$ cat config.mk
export PLATFORM = ihp-sg13g2
export DESIGN_NAME = stream_crossbar_rr
export DESIGN_NICKNAME = d
export VERILOG_FILES = /design/src/rtl/stream_crossbar_rr.sv
export SDC_FILE = /design/constraint.sdc
export NUM_CORES = 1
export LEC_CHECK = 0
export ABC_AREA = 0
export BUFFER_PORTS_ARGS = -buffer_cell sg13g2_buf_1
export CORE_ASPECT_RATIO = 1.25
export CORE_UTILIZATION = 60
export DETAILED_ROUTE_END_ITERATION = 6
export MAX_ROUTING_LAYER = Metal4
export PLACE_DENSITY = 0.84
export SLEW_MARGIN = 20
export SYNTH_ARGS = -nofsm -noshare
export SYNTH_HDL_FRONTEND = slang
export SYNTH_SLANG_ARGS = --single-unit
$ cat constraint.sdc
create_clock -name clk -period 2.4 [get_ports clk]
set_clock_uncertainty 0.1 [all_clocks]
set_input_delay 0.12 -clock clk [delete_from_list [all_inputs] [get_ports clk]]
set_output_delay 0.12 -clock clk [all_outputs]
set_load 0.02 [all_outputs]
$ cat src/rtl/stream_crossbar_rr.sv
`default_nettype none
// +----------------------------------------------------------------------------+
// | Module      : stream_crossbar_rr                                           |
// | Description : Packet-aware stream crossbar with per-sink round-robin       |
// |               arbitration, packet locking and registered outputs.          |
// | Revision    : 1.0 - initial release                                        |
// +----------------------------------------------------------------------------+
module stream_crossbar_rr #(
    parameter int T_DATA_WIDTH = 8,
    parameter int S_DATA_COUNT = 5,
    parameter int M_DATA_COUNT = 3,
    parameter int T_ID___WIDTH = $clog2(S_DATA_COUNT),
    parameter int T_DEST_WIDTH = $clog2(M_DATA_COUNT)
) (
    input  logic                                 clk,
    input  logic                                 rst,
    input  logic [T_DATA_WIDTH*S_DATA_COUNT-1:0] s_data_i,
    input  logic [S_DATA_COUNT-1:0]              s_valid_i,
    input  logic [S_DATA_COUNT-1:0]              s_last_i,
    input  logic [T_DEST_WIDTH*S_DATA_COUNT-1:0] s_dest_i,
    output logic [S_DATA_COUNT-1:0]              s_ready_o,
    output logic [T_DATA_WIDTH*M_DATA_COUNT-1:0] m_data_o,
    output logic [M_DATA_COUNT-1:0]              m_valid_o,
    output logic [M_DATA_COUNT-1:0]              m_last_o,
    output logic [T_ID___WIDTH*M_DATA_COUNT-1:0] m_id_o,
    input  logic [M_DATA_COUNT-1:0]              m_ready_i,
    output logic [S_DATA_COUNT*M_DATA_COUNT-1:0] grant_o,
    output logic [S_DATA_COUNT-1:0]              err_o
);
    localparam int TW = T_DATA_WIDTH;
    localparam int S  = S_DATA_COUNT;
    localparam int M  = M_DATA_COUNT;
    localparam int IW = T_ID___WIDTH;
    localparam int DW = T_DEST_WIDTH;

    typedef enum logic [0:0] {
        ST_IDLE   = 1'b0,
        ST_LOCKED = 1'b1
    } state_t;

    state_t          state_q  [M];
    state_t          state_d  [M];
    logic [IW-1:0]   src_q    [M];
    logic [IW-1:0]   src_d    [M];
    logic [IW-1:0]   ptr_q    [M];
    logic [IW-1:0]   ptr_d    [M];
    logic [IW-1:0]   m_id_q   [M];
    logic [IW-1:0]   m_id_d   [M];
    logic [TW-1:0]   m_data_q [M];
    logic [TW-1:0]   m_data_d [M];
    logic [M-1:0]    m_valid_q, m_valid_d;
    logic [M-1:0]    m_last_q,  m_last_d;
    logic [M-1:0]    accept;
    logic [S-1:0]    src_locked;
    logic [S-1:0]    bad_dest;
    logic [S-1:0]    req      [M];

    // Source side: lock status, requests, bad-destination drop and ready.
    always_comb begin
        src_locked = '0;
        for (int i = 0; i < M; i++) begin
            for (int j = 0; j < S; j++) begin
                if (state_q[i] == ST_LOCKED && src_q[i] == IW'(j))
                    src_locked[j] = 1'b1;
            end
        end
        for (int j = 0; j < S; j++) begin
            bad_dest[j] = s_valid_i[j] && !src_locked[j] &&
                          (int'(s_dest_i[j*DW +: DW]) >= M);
        end
        for (int i = 0; i < M; i++) begin
            for (int j = 0; j < S; j++) begin
                req[i][j] = s_valid_i[j] && !src_locked[j] &&
                            (s_dest_i[j*DW +: DW] == DW'(i));
            end
        end
        s_ready_o = bad_dest;
        for (int i = 0; i < M; i++) begin
            if (state_q[i] == ST_LOCKED)
                s_ready_o[src_q[i]] = s_ready_o[src_q[i]] | !m_valid_q[i] | m_ready_i[i];
        end
        if (!rst)
            s_ready_o = '0;
        err_o = rst ? bad_dest : '0;
    end

    // Per-sink arbiter FSM and output register next state.
    always_comb begin
        logic found;
        int   idx;
        found     = 1'b0;
        idx       = 0;
        accept    = '0;
        m_valid_d = m_valid_q;
        m_last_d  = m_last_q;
        for (int i = 0; i < M; i++) begin
            state_d[i]  = state_q[i];
            src_d[i]    = src_q[i];
            ptr_d[i]    = ptr_q[i];
            m_data_d[i] = m_data_q[i];
            m_id_d[i]   = m_id_q[i];
            found       = 1'b0;
            accept[i]   = (state_q[i] == ST_LOCKED) && s_valid_i[src_q[i]] &&
                          (!m_valid_q[i] || m_ready_i[i]);
            case (state_q[i])
                ST_IDLE: begin
                    for (int k = 0; k < S; k++) begin
                        idx = (int'(ptr_q[i]) + k) % S;
                        if (!found && req[i][idx]) begin
                            found    = 1'b1;
                            src_d[i] = IW'(idx);
                        end
                    end
                    if (found)
                        state_d[i] = ST_LOCKED;
                end
                ST_LOCKED: begin
                    if (accept[i] && s_last_i[src_q[i]]) begin
                        state_d[i] = ST_IDLE;
                        ptr_d[i]   = (int'(src_q[i]) == S - 1) ? '0 : src_q[i] + 1'b1;
                    end
                end
                default: state_d[i] = ST_IDLE;
            endcase
            if (accept[i]) begin
                m_valid_d[i] = 1'b1;
                m_last_d[i]  = s_last_i[src_q[i]];
                m_data_d[i]  = s_data_i[int'(src_q[i])*TW +: TW];
                m_id_d[i]    = src_q[i];
            end else if (m_ready_i[i]) begin
                m_valid_d[i] = 1'b0;
            end
        end
    end

    always_ff @(posedge clk) begin
        if (!rst) begin
            m_valid_q <= '0;
            m_last_q  <= '0;
            for (int i = 0; i < M; i++) begin
                state_q[i]  <= ST_IDLE;
                src_q[i]    <= '0;
                ptr_q[i]    <= '0;
                m_data_q[i] <= '0;
                m_id_q[i]   <= '0;
            end
        end else begin
            m_valid_q <= m_valid_d;
            m_last_q  <= m_last_d;
            for (int i = 0; i < M; i++) begin
                state_q[i]  <= state_d[i];
                src_q[i]    <= src_d[i];
                ptr_q[i]    <= ptr_d[i];
                m_data_q[i] <= m_data_d[i];
                m_id_q[i]   <= m_id_d[i];
            end
        end
    end

    assign m_valid_o = m_valid_q;
    assign m_last_o  = m_last_q;

    generate
        for (genvar i = 0; i < M; i++) begin : g_sink
            assign m_data_o[i*TW +: TW] = m_data_q[i];
            assign m_id_o[i*IW +: IW]   = m_id_q[i];
            for (genvar j = 0; j < S; j++) begin : g_src
                assign grant_o[i*S + j] = (state_q[i] == ST_LOCKED) && (src_q[i] == IW'(j));
            end
        end
    endgenerate

endmodule
`default_nettype wire

$ cat ihp-sg13g2_excerpts/config.mk
# Excerpt of ihp-sg13g2/config.mk
# The design's config.mk overrides what is set with ?=.
export DONT_USE_CELLS += \
sg13g2_lgcp_1 \
sg13g2_sighold \
sg13g2_slgcp_1 \
sg13g2_dfrbp_2
export MIN_ROUTING_LAYER    ?= Metal2
export MAX_ROUTING_LAYER    ?= Metal5
$ cat ihp-sg13g2_excerpts/tech.lef
# Excerpt of ihp-sg13g2/lef/sg13g2_tech.lef
LAYER Metal2
  TYPE ROUTING ;
  DIRECTION VERTICAL ;
  PITCH 0.48 ;
  WIDTH 0.20 ;
END Metal2
LAYER Metal3
  TYPE ROUTING ;
  DIRECTION HORIZONTAL ;
  PITCH 0.42 ;
  WIDTH 0.20 ;
END Metal3
LAYER Metal4
  TYPE ROUTING ;
  DIRECTION VERTICAL ;
  PITCH 0.48 ;
  WIDTH 0.20 ;
END Metal4
LAYER Metal5
  TYPE ROUTING ;
  DIRECTION HORIZONTAL ;
  PITCH 0.42 ;
  WIDTH 0.20 ;
END Metal5
# Excerpt of ihp-sg13g2/lef/sg13g2_stdcell.lef
SITE CoreSite
  CLASS CORE ;
  SIZE 0.48 BY 3.78 ;
END CoreSite
$ cat ihp-sg13g2_excerpts/setRC.tcl
# Excerpt of ihp-sg13g2/setRC.tcl
# Resistance in kohm and capacitance in pF, per um of wire. Final timing uses extracted values instead.
set_layer_rc -layer Metal2 -resistance 2.53519E-03 -capacitance 1.69121E-04
set_layer_rc -layer Metal3 -resistance 1.54329E-03 -capacitance 1.82832E-04
set_layer_rc -layer Metal4 -resistance 6.31424E-04 -capacitance 1.66454E-04
set_layer_rc -layer Metal5 -resistance 6.84051E-04 -capacitance 8.57431E-05
set_wire_rc -signal -resistance 2.07259E-03 -capacitance 1.73072E-04
set_wire_rc -clock -resistance 2.48603E-03 -capacitance 1.44812E-04
$ cat ihp-sg13g2_excerpts/cells.lib
/* An excerpt, not the whole library; the values are those that the flow read. It holds, for a
   selection of cell families, the type with the most total area after synthesis of the first run.
   Some cells of the worst setup path after layout of the first run are included. Some of that
   path's arcs have their delay table, with only the index points near the path's slews and loads.
   Where several tables fit an arc's edges, the slowest sets its delay; tables that set no delay on
   this path are left out. Everything else is left out. */
/* ihp-sg13g2/lib/sg13g2_stdcell_typ_1p20V_25C.lib */
library (sg13g2_stdcell_typ_1p20V_25C) {
  delay_model : table_lookup;
  capacitive_load_unit (1,pf);
  leakage_power_unit : "1pW";
  time_unit : "1ns";
  voltage_unit : "1V";
  nom_temperature : 25;
  nom_voltage : 1.2;
  operating_conditions (sg13g2_stdcell_typ_1p20V_25C) {
    process : 1;
    temperature : 25;
    voltage : 1.2;
  }
  lu_table_template (TIMING_DELAY_7x7ds1) {
    variable_1 : input_net_transition;
    variable_2 : total_output_net_capacitance;
  }
  cell (sg13g2_a21oi_1) {
    area : 9.072;
    cell_leakage_power : 114.477;
    pin (Y) {
      direction : "output";
      function : "!((A1*A2)+B1)";
      timing () {
        related_pin : "B1";
        timing_sense : negative_unate;
        timing_type : combinational;
        when : "(A1 * !A2)";
        cell_fall (TIMING_DELAY_7x7ds1) {
          index_1 ("0.0186, 0.0966");
          index_2 ("0.001, 0.0234");
          values ( \
            "0.0222611, 0.0743531", \
            "0.0440485, 0.120523" \
          );
        }
      }
    }
    pin (A1) {
      direction : "input";
      capacitance : 0.00301392;
      rise_capacitance : 0.00298592;
      fall_capacitance : 0.00304192;
    }
    pin (A2) {
      direction : "input";
      capacitance : 0.00304949;
      rise_capacitance : 0.00309582;
      fall_capacitance : 0.00300316;
    }
    pin (B1) {
      direction : "input";
      capacitance : 0.00287829;
      rise_capacitance : 0.0029488;
      fall_capacitance : 0.00280779;
    }
  }
  cell (sg13g2_a221oi_1) {
    area : 14.5152;
    pin (Y) {
      direction : "output";
      function : "!((A1*A2)+(B1*B2)+C1)";
      timing () {
        related_pin : "A1";
        timing_sense : negative_unate;
        timing_type : combinational;
        when : "(A2 * B1 * !B2 * !C1)";
        cell_rise (TIMING_DELAY_7x7ds1) {
          index_1 ("0.0186, 0.0966, 0.174");
          index_2 ("0.001, 0.0234");
          values ( \
            "0.10679, 0.30735", \
            "0.135137, 0.3378", \
            "0.154811, 0.360753" \
          );
        }
      }
    }
    pin (A1) {
      direction : "input";
      capacitance : 0.00296655;
      rise_capacitance : 0.00294125;
      fall_capacitance : 0.00299185;
    }
    pin (A2) {
      direction : "input";
      capacitance : 0.00300247;
      rise_capacitance : 0.00305076;
      fall_capacitance : 0.00295419;
    }
    pin (B1) {
      direction : "input";
      capacitance : 0.00292453;
      rise_capacitance : 0.00291621;
      fall_capacitance : 0.00293285;
    }
    pin (B2) {
      direction : "input";
      capacitance : 0.00302059;
      rise_capacitance : 0.00308525;
      fall_capacitance : 0.00295594;
    }
    pin (C1) {
      direction : "input";
      capacitance : 0.0028559;
      rise_capacitance : 0.00293337;
      fall_capacitance : 0.00277843;
    }
  }
  cell (sg13g2_buf_2) {
    area : 9.072;
    pin (X) {
      direction : "output";
      function : "A";
      timing () {
        related_pin : "A";
        timing_sense : positive_unate;
        timing_type : combinational;
        cell_rise (TIMING_DELAY_7x7ds1) {
          index_1 ("0.0966, 0.174, 0.3294");
          index_2 ("0.001, 0.0468");
          values ( \
            "0.0935084, 0.164723", \
            "0.117733, 0.190429", \
            "0.152792, 0.229717" \
          );
        }
      }
    }
    pin (A) {
      direction : "input";
      capacitance : 0.00261926;
      rise_capacitance : 0.002663;
      fall_capacitance : 0.00257552;
    }
  }
  cell (sg13g2_dfrbpq_1) {
    area : 48.9888;
    cell_leakage_power : 510.516;
    pin (Q) {
      direction : "output";
      function : "IQ";
    }
    pin (CLK) {
      direction : "input";
      capacitance : 0.00276968;
      rise_capacitance : 0.00296935;
      fall_capacitance : 0.00253673;
    }
    pin (D) {
      direction : "input";
      capacitance : 0.00141962;
      rise_capacitance : 0.00140953;
      fall_capacitance : 0.00142972;
    }
    pin (RESET_B) {
      direction : "input";
      capacitance : 0.00508666;
      rise_capacitance : 0.00509659;
      fall_capacitance : 0.00507838;
    }
    ff (IQ,IQN) {
      clear : "RESET_B'";
      clocked_on : "CLK";
      next_state : "D";
    }
  }
  cell (sg13g2_dfrbpq_2) {
    area : 50.8032;
    pin (Q) {
      direction : "output";
      function : "IQ";
      timing () {
        related_pin : "CLK";
        timing_sense : non_unate;
        timing_type : rising_edge;
        cell_rise (TIMING_DELAY_7x7ds1) {
          index_1 ("0.0186, 0.0966");
          index_2 ("0.001, 0.0468, 0.078");
          values ( \
            "0.167479, 0.239245, 0.282804", \
            "0.205028, 0.276785, 0.320311" \
          );
        }
      }
    }
    pin (CLK) {
      direction : "input";
      capacitance : 0.00277906;
      rise_capacitance : 0.00297907;
      fall_capacitance : 0.00254571;
    }
    pin (D) {
      direction : "input";
      capacitance : 0.00142328;
      rise_capacitance : 0.00141333;
      fall_capacitance : 0.00143324;
    }
    pin (RESET_B) {
      direction : "input";
      capacitance : 0.00513072;
      rise_capacitance : 0.00514108;
      fall_capacitance : 0.00512209;
    }
    ff (IQ,IQN) {
      clear : "RESET_B'";
      clocked_on : "CLK";
      next_state : "D";
    }
  }
  cell (sg13g2_mux2_1) {
    area : 18.144;
    pin (X) {
      direction : "output";
      function : "(!S*A0)+(S*A1)";
      timing () {
        related_pin : "A1";
        timing_sense : positive_unate;
        timing_type : combinational;
        cell_rise (TIMING_DELAY_7x7ds1) {
          index_1 ("0.0186, 0.0966");
          index_2 ("0.001, 0.0234");
          values ( \
            "0.0739772, 0.147182", \
            "0.10688, 0.181721" \
          );
        }
      }
    }
    pin (A0) {
      direction : "input";
      capacitance : 0.00278055;
      rise_capacitance : 0.00282301;
      fall_capacitance : 0.00273808;
    }
    pin (A1) {
      direction : "input";
      capacitance : 0.00288461;
      rise_capacitance : 0.0029269;
      fall_capacitance : 0.00284232;
    }
    pin (S) {
      direction : "input";
      capacitance : 0.00505031;
      rise_capacitance : 0.00509659;
      fall_capacitance : 0.00500403;
    }
  }
  cell (sg13g2_mux4_1) {
    area : 38.1024;
    cell_leakage_power : 464.975;
    pin (X) {
      direction : "output";
      function : "(A0*(!S0*!S1))+(A1*(S0*!S1))+(A2*(!S0*S1))+(A3*(S0*S1))";
    }
    pin (A0) {
      direction : "input";
      capacitance : 0.0027824;
      rise_capacitance : 0.00282588;
      fall_capacitance : 0.00273892;
    }
    pin (A1) {
      direction : "input";
      capacitance : 0.00275974;
      rise_capacitance : 0.00280055;
      fall_capacitance : 0.00271894;
    }
    pin (A2) {
      direction : "input";
      capacitance : 0.00278105;
      rise_capacitance : 0.0028228;
      fall_capacitance : 0.0027393;
    }
    pin (A3) {
      direction : "input";
      capacitance : 0.00284281;
      rise_capacitance : 0.00288339;
      fall_capacitance : 0.00280222;
    }
    pin (S0) {
      direction : "input";
      capacitance : 0.00824878;
      rise_capacitance : 0.00983066;
      fall_capacitance : 0.0066669;
    }
    pin (S1) {
      direction : "input";
      capacitance : 0.00501805;
      rise_capacitance : 0.0050733;
      fall_capacitance : 0.0049628;
    }
  }
  cell (sg13g2_nand2_2) {
    area : 10.8864;
    pin (Y) {
      direction : "output";
      function : "!(A*B)";
      timing () {
        related_pin : "A";
        timing_sense : negative_unate;
        timing_type : combinational;
        cell_fall (TIMING_DELAY_7x7ds1) {
          index_1 ("0.0186, 0.0966");
          index_2 ("0.001, 0.0468");
          values ( \
            "0.027759, 0.128487", \
            "0.0486642, 0.169885" \
          );
        }
      }
    }
    pin (A) {
      direction : "input";
      capacitance : 0.00559162;
      rise_capacitance : 0.00568422;
      fall_capacitance : 0.00549903;
    }
    pin (B) {
      direction : "input";
      capacitance : 0.00571313;
      rise_capacitance : 0.00595231;
      fall_capacitance : 0.00547395;
    }
  }
  cell (sg13g2_nor2_2) {
    area : 10.8864;
    pin (Y) {
      direction : "output";
      function : "!(A+B)";
      timing () {
        related_pin : "B";
        timing_sense : negative_unate;
        timing_type : combinational;
        cell_fall (TIMING_DELAY_7x7ds1) {
          index_1 ("0.0186, 0.0966, 0.174");
          index_2 ("0.001, 0.0234, 0.039");
          values ( \
            "0.0197571, 0.0476104, 0.0650549", \
            "0.0386333, 0.0870498, 0.10944", \
            "0.0485818, 0.112864, 0.141504" \
          );
        }
      }
    }
    pin (A) {
      direction : "input";
      capacitance : 0.00580332;
      rise_capacitance : 0.0057576;
      fall_capacitance : 0.00584904;
    }
    pin (B) {
      direction : "input";
      capacitance : 0.00560432;
      rise_capacitance : 0.00575112;
      fall_capacitance : 0.00545751;
    }
  }
}
# Word-level counts from Yosys, hierarchy flattened
# Memory sizes are Yosys's and may differ from the RTL's.
# Index checks and enable logic that the tools add are counted.
# totals
reg_bits	6
romBits	0
mem_bits_rw	54
n_memories	5
latch_bits	0
elab_cells	404
output_inout_bits	64
in_bits	65
# op_classes
add_sub_neg	15
div	15
reduce_logical	98
muxes	187
shifts	3
eq_ne	25
bitwise	24
n_lt_le_gt_ge	26
n_mul	0
# memory_table
name	words	word_bits	read_ports	rd_ports_with_merged_regs	write_ports	line	text
m_data_q	3	8	3	0	3	49	logic [TW-1:0] m_data_q [M];
m_id_q	3	3	3	0	3	47	logic [IW-1:0] m_id_q [M];
ptr_q	3	3	3	0	3	45	logic [IW-1:0] ptr_q [M];
src_q	3	3	3	0	3	43	logic [IW-1:0] src_q [M];
state_q	3	1	3	0	3	41	state_t state_q [M];
# ops
cell	n
< comparator 32 x 5 -> 1 bit, second input constant	15
remainder unit 32 x 4 -> 32 bit, second input constant	12
variable part select 40 x 7 -> 8 bit	3
two-way mux 3 bit	39
two-way mux 1 bit	104
remainder unit 4 x 4 -> 32 bit, second input constant	3
binary-select mux 1 bit (select 3 bit)	24
logical AND 1 bit	64
two-way mux 8 bit	6
two-way mux 5 bit	5
adder 3 x 2 -> 4 bit, second input constant	6
bitwise OR 1 bit	21
zero test 1 bit	20
equality test 3 x 2 -> 1 bit, second input constant	6
equality test 3 bit, second input constant	6
bitwise mux 5 bit	3
adder 3 x 1 -> 4 bit, second input constant	3
adder 3 x 3 -> 4 bit, second input constant	3
< comparator 3 x 4 -> 1 bit, second input constant	3
equality test 2 x 1 -> 1 bit, second input constant	5
equality test 2 bit, second input constant	5
>= comparator 2 bit, second input constant	5
zero test 2 bit	5
adder 3 x 1 -> 3 bit, second input constant	3
8 further kinds	24

# Logic depth before layout (Yosys ltp)
# Gate-level depths: netlist of the first run.
# logic_depth
ltp_word	32
mapped_depth	15
mapped_depth_nobuf	11

# Worst setup path after synthesis of the first run
# OpenSTA, ideal clock, no wires.
# synth_timing
path_type	reg-to-reg
startpoint	memory state_q[0][2] in the netlist's numbering
endpoint	memory src_q[0][1] in the netlist's numbering
synth_period_minus_slack_ps	2054
stages_incl_launch_ff	16
setup_time_ps	139
required_ps	2161
arrival_ps	1815
path_buffers	5
slack_ps	346
path_cell_list	dfrbpq_1 buf_16 nor2b_2 buf_8 a22oi_1 buf_4 and4_1 buf_4 o21ai_1 nand3b_1 a221oi_1 buf_4 a221oi_1 and3_1 or4_1 a221oi_1
# synth_lines
item	line
start, declared	41
end, declared	43

# The excerpt's cells in the synthesized netlist of the first run
# synth_cells_by_type
lib_cell	n	area_um2
dfrbpq_1	60	2939.3
mux4_1	30	1143.1
a21oi_1	87	789.3
a221oi_1	39	566.1
mux2_1	16	290.3
buf_2	15	136.1
nor2_2	2	21.8
nand2_2	1	10.9
types not in the excerpt (30)	688	6414.1
all cells	938	12310.9

# Cell delays on the worst setup path of the routed design of the first run
# Loads are pin plus wire capacitance. Wire resistance can move a delay away from a plain table lookup.
# layout_path_start
path_type	reg-to-output
launch_clk_at_ns	0.2842
# layout_path_arcs
lib_cell	pins	edge_in_out	wire_delay_in_ns	input_slew_ns	fanout	output_load_pF	cell_delay_ns
dfrbpq_2	CLK->Q	rise->rise	0.0000	0.0260	8	0.0420	0.2350
nor2b_2	B_N->Y	rise->rise	0.0004	0.0950	2	0.0137	0.1533
buf_4	A->X	rise->rise	0.0002	0.0886	8	0.0403	0.1406
nand2_2	A->Y	rise->fall	0.0005	0.0567	4	0.0211	0.0865
mux2_1	S->X	fall->fall	0.0002	0.0817	2	0.0076	0.1524
a21o_1	A1->X	fall->fall	0.0001	0.0517	2	0.0105	0.1318
a221oi_1	B2->Y	fall->rise	0.0001	0.0507	2	0.0087	0.1883
nor2b_2	B_N->Y	rise->rise	0.0001	0.1778	1	0.0080	0.1635
a21oi_1	B1->Y	rise->fall	0.0001	0.0562	1	0.0038	0.0409
a221oi_1	A1->Y	fall->rise	0.0000	0.0752	1	0.0040	0.1546
buf_2	A->X	rise->rise	0.0000	0.1189	5	0.0249	0.1378
mux2_1	A1->X	rise->rise	0.0003	0.0626	1	0.0135	0.1337
nor2_2	B->Y	rise->fall	0.0003	0.0700	1	0.0091	0.0470
buf_8	A->X	fall->fall	0.0001	0.0510	1	0.0241	0.0865
# layout_path_end
arrival_ns	2.1389
required_ns	2.1800
slack_ns	0.0411

==> qor.txt, run 1 <==
status - complete, but fails checks
failing checks - fanout limit
Avg Inst Size Synth - 13.1 um2
maximum clock frequency - 0.424 GHz
Psw - 2.30 mW
Total Routed Length - 35200 um
PortBufs - 128
Crit Reg-Reg Startpoint - src_q[0][6]
Tapcell Cnt - 0
max-fanout violation count - 1
FF+latch count, synth - 60
largest family of logic cells by synthesized area - simple AND/OR/NAND/NOR gates
vias in the first global route - 7510
Root Buffer - buf_8
final max-slew violation count - 0
Final Worst Setup Slack - 0.0411 ns
global-route wire length before repair - 51100 um
Post-route DRC - 0
fin crit share - 98.3%
worst min path class - in2reg
switching portion of total power - 36.7%
Place WS - 0.0259 ns
Worst Tran Pin Value - 0.399 ns
synthesized-area fraction occupied by and/or/nand/nor cells - 32.5%
Worst setup EP type - primary output
GRT Resource Usage Total - 19.2%
Worst EP required - 2.18 ns
register share of total power - 29.9%
combinational power share - 47.9%
Ant. Diodes - 0
GR Layer Usage Metal4 - 1.94%
core box area - 20300 um2
XOR/XNOR Fraction of Synth Area - 0.707%
HPWL Detailed - 26200 um
clock share of power - 22.1%
maximum vdd drop - 17.6 mV
crit path from - state_q[0][0]
Power per Cell Area - 432 nW/um2
Nets - 1251
synthesized area - 12300 um2
worst path arrival time - 2.14 ns
clk slew on worst S/H paths - 0.03 ns
height of the die - 195 um
placed cell count - 1118
mux cell area share after synthesis - 11.6%
Die W - 163 um
Worst-Skew Late Latency - 0.29 ns
hold depth - 3
CTS tree - built
warning count from the yosys run - 6
Rows - 42
crit path kind - reg2out
initial antenna violation count - 0
Worst Reg-to-Reg Cells - 14
Clock Sinks - 60
Metal3 Usage GRT - 19.6%
total I/O pin count - 129
Mapped Cells - 938
unique cell type count in the Yosys netlist - 38
max_cap viols - 0
DRT iter0 DRCs - 825
Finished Cell Area - 14500 um2
Routed Antenna Nets - 0
hold path startpoint - s_data_i[34]
fill count - 948
# H-tree levels - 4
kind of start point of the critical path - flop
final hold vios - 0
cts bufs inserted - 17
GR peak layer - Metal2
min Tclk post-route - 2.36 ns
largest net degree at the start of global routing - 17
area delta synth->final - 17.9%
post-route non-filler standard cell count - 1188
Initial Util - 60.7%
Placer Congestion - 0.684
Setup Viol. Count Final - 0
Die Footprint - 31800 um2
post-synthesis compound-gate area fraction - 21.0%
Leak - 446 nW
internal power - 3.97 mW
Total Power - 6.26 mW
Max Fanout on Critical Path - 8
via/cell ratio - 7.14
CTS max path bufs - 2
vias after detailed routing - 8487
DP Area - 13200 um2
total gr overflow - 0
Hold WS - 0.0286 ns
post-synthesis sequential area ratio - 23.9%
DRT Pass-1 Iters - 5
layout cell share with drive strength beyond 1 - 5.56%
Metal2 Track Usage GR - 36.1%
RSZ-0062 raised after global routing - true
routed wire length per instance - 29.6 um
Slew headroom - 84.1%
-- what timing repair did --
| item | in CTS | in global routing |
|---|---|---|
| setup endpoints to repair | 7 | 15 |
| hold endpoints to repair | 1 | 0 |
| hold buffers | 1 | 0 |
| setup buffers | 5 | 43 |
| pin swaps | 4 | 16 |
| gates resized for setup | 4 | 25 |
-- cell usage after synthesis, drive strengths merged --
cell type | instances | share of area [%]
and4 | 7 | 0.83
a21oi | 91 | 6.9
or4 | 2 | 0.24
o21ai | 59 | 4.3
nand3b | 15 | 1.5
xor2 | 5 | 0.59
nor2 | 88 | 5.2
or3 | 3 | 0.31
nor4 | 5 | 0.62
nand2 | 97 | 5.7
buf | 101 | 9.0
dfrbpq | 60 | 24
and2 | 51 | 3.8
nand4 | 11 | 0.97
a22oi | 42 | 3.7
nor2b | 35 | 2.7
nand3 | 60 | 4.4
nor3 | 32 | 2.5
or2 | 11 | 0.81
mux2 | 16 | 2.4
and3 | 11 | 1.1
a221oi | 39 | 4.6
inv | 29 | 1.3
tiehi | 1 | 0.059
nand2b | 22 | 1.6
a21o | 14 | 1.4
xnor2 | 1 | 0.12
mux4 | 30 | 9.3
-- per-stage QoR --
step                utilization (%)  TNS [ns]
floorplan                         -         0
global placement               65.4         0
detailed placement             65.4         0
CTS                            69.5         0
global route                   71.6    -0.389
finish                         71.6         0
-- final timing paths --
path	slack, ns	endpoint
setup / recovery	0.04	s_ready_o[1]
hold / removal	0.03	m_data_q[0][2]
hold reg to reg	0.21	m_data_q[0][5]
setup reg to reg	0.05	src_q[0][0]
-- flip-flops by register name, summed over array words and instances, names as in the netlist --
| register | count |
|---|---|
| m_data_q | 24 |
| m_id_q | 9 |
| ptr_q | 9 |
| src_q | 9 |
| m_last_o | 3 |
| m_valid_o | 3 |
| state_q | 3 |
-- cell usage in the layout, fill, tap and decap left out, types with 11 or more instances in the layout --
cell        n
buf_1     257
nand2_1    95
a21oi_1    85
nor2_1     82
nand3_1    60
tiehi      60
o21ai_1    59
dfrbpq_1   55
and2_1     51
a22oi_1    42
a221oi_1   39
inv_1      32
mux4_1     30
nor3_1     29
nor2b_1    26
nand2b_1   22
mux2_1     16
buf_16     16
nand3b_1   15
a21o_1     14
nand4_1    11
and3_1     11
or2_1      11
-- routing by layer --
metal   vias up  wire length (um)
Metal1     3885                 -
Metal2     3884             16200
Metal3      718             14400
Metal4        0              4570
Metal5        -                 0
-- power groups by stage --
| stage | sequential (mW) | clock (mW) | combinational, mW |
|---|---|---|---|
| finish | 1.87 | 1.39 | 3.00 |
| global route | 1.89 | 1.44 | 3.22 |
| CTS | 1.86 | 1.40 | 2.80 |
| detailed placement | 1.87 | 0 | 2.75 |
| global placement | 1.86 | 0 | 2.72 |
| floorplan | 1.90 | 0 | 2.27 |
-- kinds of logic after synthesis --
family	count (synthesis)
AO/OA/AOI/OAI	245
multiplexers	46
XOR/XNOR	6
AND/OR/NAND/NOR	450
other	1
buffers and inverters	130
flip-flops	60
-- critical path: stages (launching register included) --
cell	delay, ns
dfrbpq_2	0.24
nor2b_2	0.15
buf_4	0.14
nand2_2	0.09
mux2_1	0.15
a21o_1	0.13
a221oi_1	0.19
nor2b_2	0.16
a21oi_1	0.04
a221oi_1	0.15
buf_2	0.14
mux2_1	0.13
nor2_2	0.05
buf_8	0.09
-- cell type report --
type	count	area (um2)	share of cell area [%]
sequential	60	2950	20.3
timing repair buffer	271	2030	14.0
inverter	29	160	1.10
multi-input combinational	747	8160	56.3
clock inverter	4	21.8	0.150
clock buffer	17	749	5.16
tie	60	435	3.00
Note: power is estimated with default switching activity, not from simulation.
==> inputs of run 2 (changes only) <==
- MAX_ROUTING_LAYER: Metal4 -> not set
==> qor.txt, run 2 (synthesis gave the netlist of run 1 again) <==
PortBufs - 128
Initial Util - 60.7%
Tapcell Cnt - 0
worst min path class - in2reg
Clock Sinks - 60
family with the most delay on the worst path - compound AO/OA/AOI/OAI gates
via/cell ratio - 7.18
Die W - 163 um
crit path buf inv count - 3
total I/O pin count - 129
RSZ-0062 raised after global routing - true
area delta synth->final - 17.8%
max-fanout violation count - 1
final hold vios - 0
most frequent CP cell - a221oi_1
final max-slew violation count - 0
Hold WS - 0.0253 ns
hold depth - 3
routed wire length per instance - 29.6 um
fin crit share - 99.2%
Leak - 447 nW
Setup Total Neg Slack - 0 ns
cts bufs inserted - 17
Rows - 42
maximum clock frequency - 0.420 GHz
Worst Tran Pin Value - 0.407 ns
Nets - 1248
status - complete, but fails checks
failing checks - fanout limit
Post-route DRC - 0
Finished Cell Area - 14500 um2
Total Routed Length - 35100 um
maximum vdd drop - 18.0 mV
initial antenna violation count - 0
Worst setup EP type - primary output
Final Worst Setup Slack - 0.0186 ns
total gr overflow - 0
vias after detailed routing - 8507
Worst-Skew Late Latency - 0.29 ns
switching portion of total power - 36.6%
Routed Antenna Nets - 0
CTS max path bufs - 2
Max Fanout on Critical Path - 5
largest net degree at the start of global routing - 17
max incr delay on CP - 0.21 ns
Worst EP required - 2.18 ns
Power per Cell Area - 432 nW/um2
Crit Reg-Reg Startpoint - src_q[0][4]
Ant. Diodes - 0
post-route non-filler standard cell count - 1185
core box area - 20300 um2
HPWL Detailed - 26200 um
Total Power - 6.26 mW
CTS tree - built
DRT iter0 DRCs - 880
register share of total power - 30.0%
DRT Pass-1 Iters - 5
Setup Viol. Count Final - 0
# H-tree levels - 4
DP Area - 13200 um2
Reg with most FFs - m_data_q
kind of start point of the critical path - flop
Die Footprint - 31800 um2
worst hold endpoint - m_data_q[0][2]
commonest non-fill, non-tap cell in the layout - buf_1
hold path startpoint - s_data_i[34]
Psw - 2.29 mW
height of the die - 195 um
Place WS - 0.0259 ns
reg2reg setup slack - 0.07 ns
vias in the first global route - 7489
Worst Reg-to-Reg Cells - 13
crit path kind - reg2out
internal power - 3.97 mW
Core Util, Final - 71.6%
GRT Resource Usage Total - 13.9%
Crit-path slowest cell - dfrbpq_2
Placer Congestion - 0.550
Slew headroom - 83.8%
critical-path cell list - nor2b_2 -> buf_8 -> a221oi_1 -> mux2_1 -> a21o_1 -> a221oi_1 -> nor2b_2 -> a21oi_1 -> a221oi_1 -> buf_2 -> mux2_1 -> nor2_2 -> buf_8
clk slew on worst S/H paths - 0.03 ns
max_cap viols - 0
Root Buffer - buf_8
max reg flops - 24
global-route wire length before repair - 51000 um
combinational power share - 47.8%
clock share of power - 22.2%
reg2reg end - src_q[0][0]
min Tclk post-route - 2.38 ns
highest-count cells in the layout ignoring fill and taps - 254 x buf_1, 95 x nand2_1, 85 x a21oi_1, 82 x nor2_1
layout cell share with drive strength beyond 1 - 5.65%
placed cell count - 1118
worst path arrival time - 2.16 ns
-- run 2: cell count changes in the layout (fill, tap and decap cells not counted) --
cell      change
dfrbpq_1      -1
buf_2         -1
buf_1         -3
dfrbpq_2      +1
buf_8         +1
-- run 2: timing repair --
| item | 4_1_cts | 5_1_grt |
|---|---|---|
| pin swaps | 4 | 17 |
| setup buffers | 5 | 40 |
| hold buffers | 1 | 0 |
| cloned | 0 | 0 |
| resized for setup | 4 | 27 |
| endpoints found under the setup margin | 7 | 15 |
| hold endpoints to repair | 1 | 0 |
-- run 2: power groups by stage --
stage,logic (mW),registers (mW),clock network (mW)
6_report,2.99,1.88,1.39
5_1_grt,3.22,1.90,1.44
4_1_cts,2.80,1.86,1.40
3_5_place_dp,2.75,1.87,0
3_3_place_gp,2.72,1.86,0
2_1_floorplan,2.27,1.90,0
-- run 2: how the worst max path moves through the flow --
stage / from / end / slack, ns / depth (start not counted)
2_1_floorplan: state_q[0][2] / src_q[0][1] / 0.35 / 15
3_3_place_gp: state_q[0][1] / src_q[0][1] / 0.1 / 11
3_5_place_dp: src_q[0][3] / src_q[0][1] / 0.03 / 11
4_1_cts: state_q[0][1] / src_q[0][1] / 0.007 / 11
5_1_grt: state_q[0][2] / src_q[0][0] / -0.09 / 13
6_report: state_q[0][1] / s_ready_o[1] / 0.02 / 13
-- run 2: tightest hold or removal path, stage by stage --
cell and delay [ns]:
buf_1 0.09, a221oi_1 0.12, nor3_1 0.05
-- run 2: final cells by class --
class	instances	area, um2
Multi-Input combinational cell	747	8160
Clock buffer	17	749
Sequential cell	60	2950
Inverter	29	160
Timing Repair Buffer	268	2030
Fill cell	949	5760
Clock inverter	4	21.8
Tie cell	60	435
-- run 2: routing by layer --
metal | track usage (%) | up-vias | routed length (um)
Metal4 | 1.93 | 36 | 4840
Metal5 | 0 | - | 204
Metal3 | 19.7 | 716 | 14300
Metal2 | 36.0 | 3876 | 15800
Metal1 | - | 3879 | -
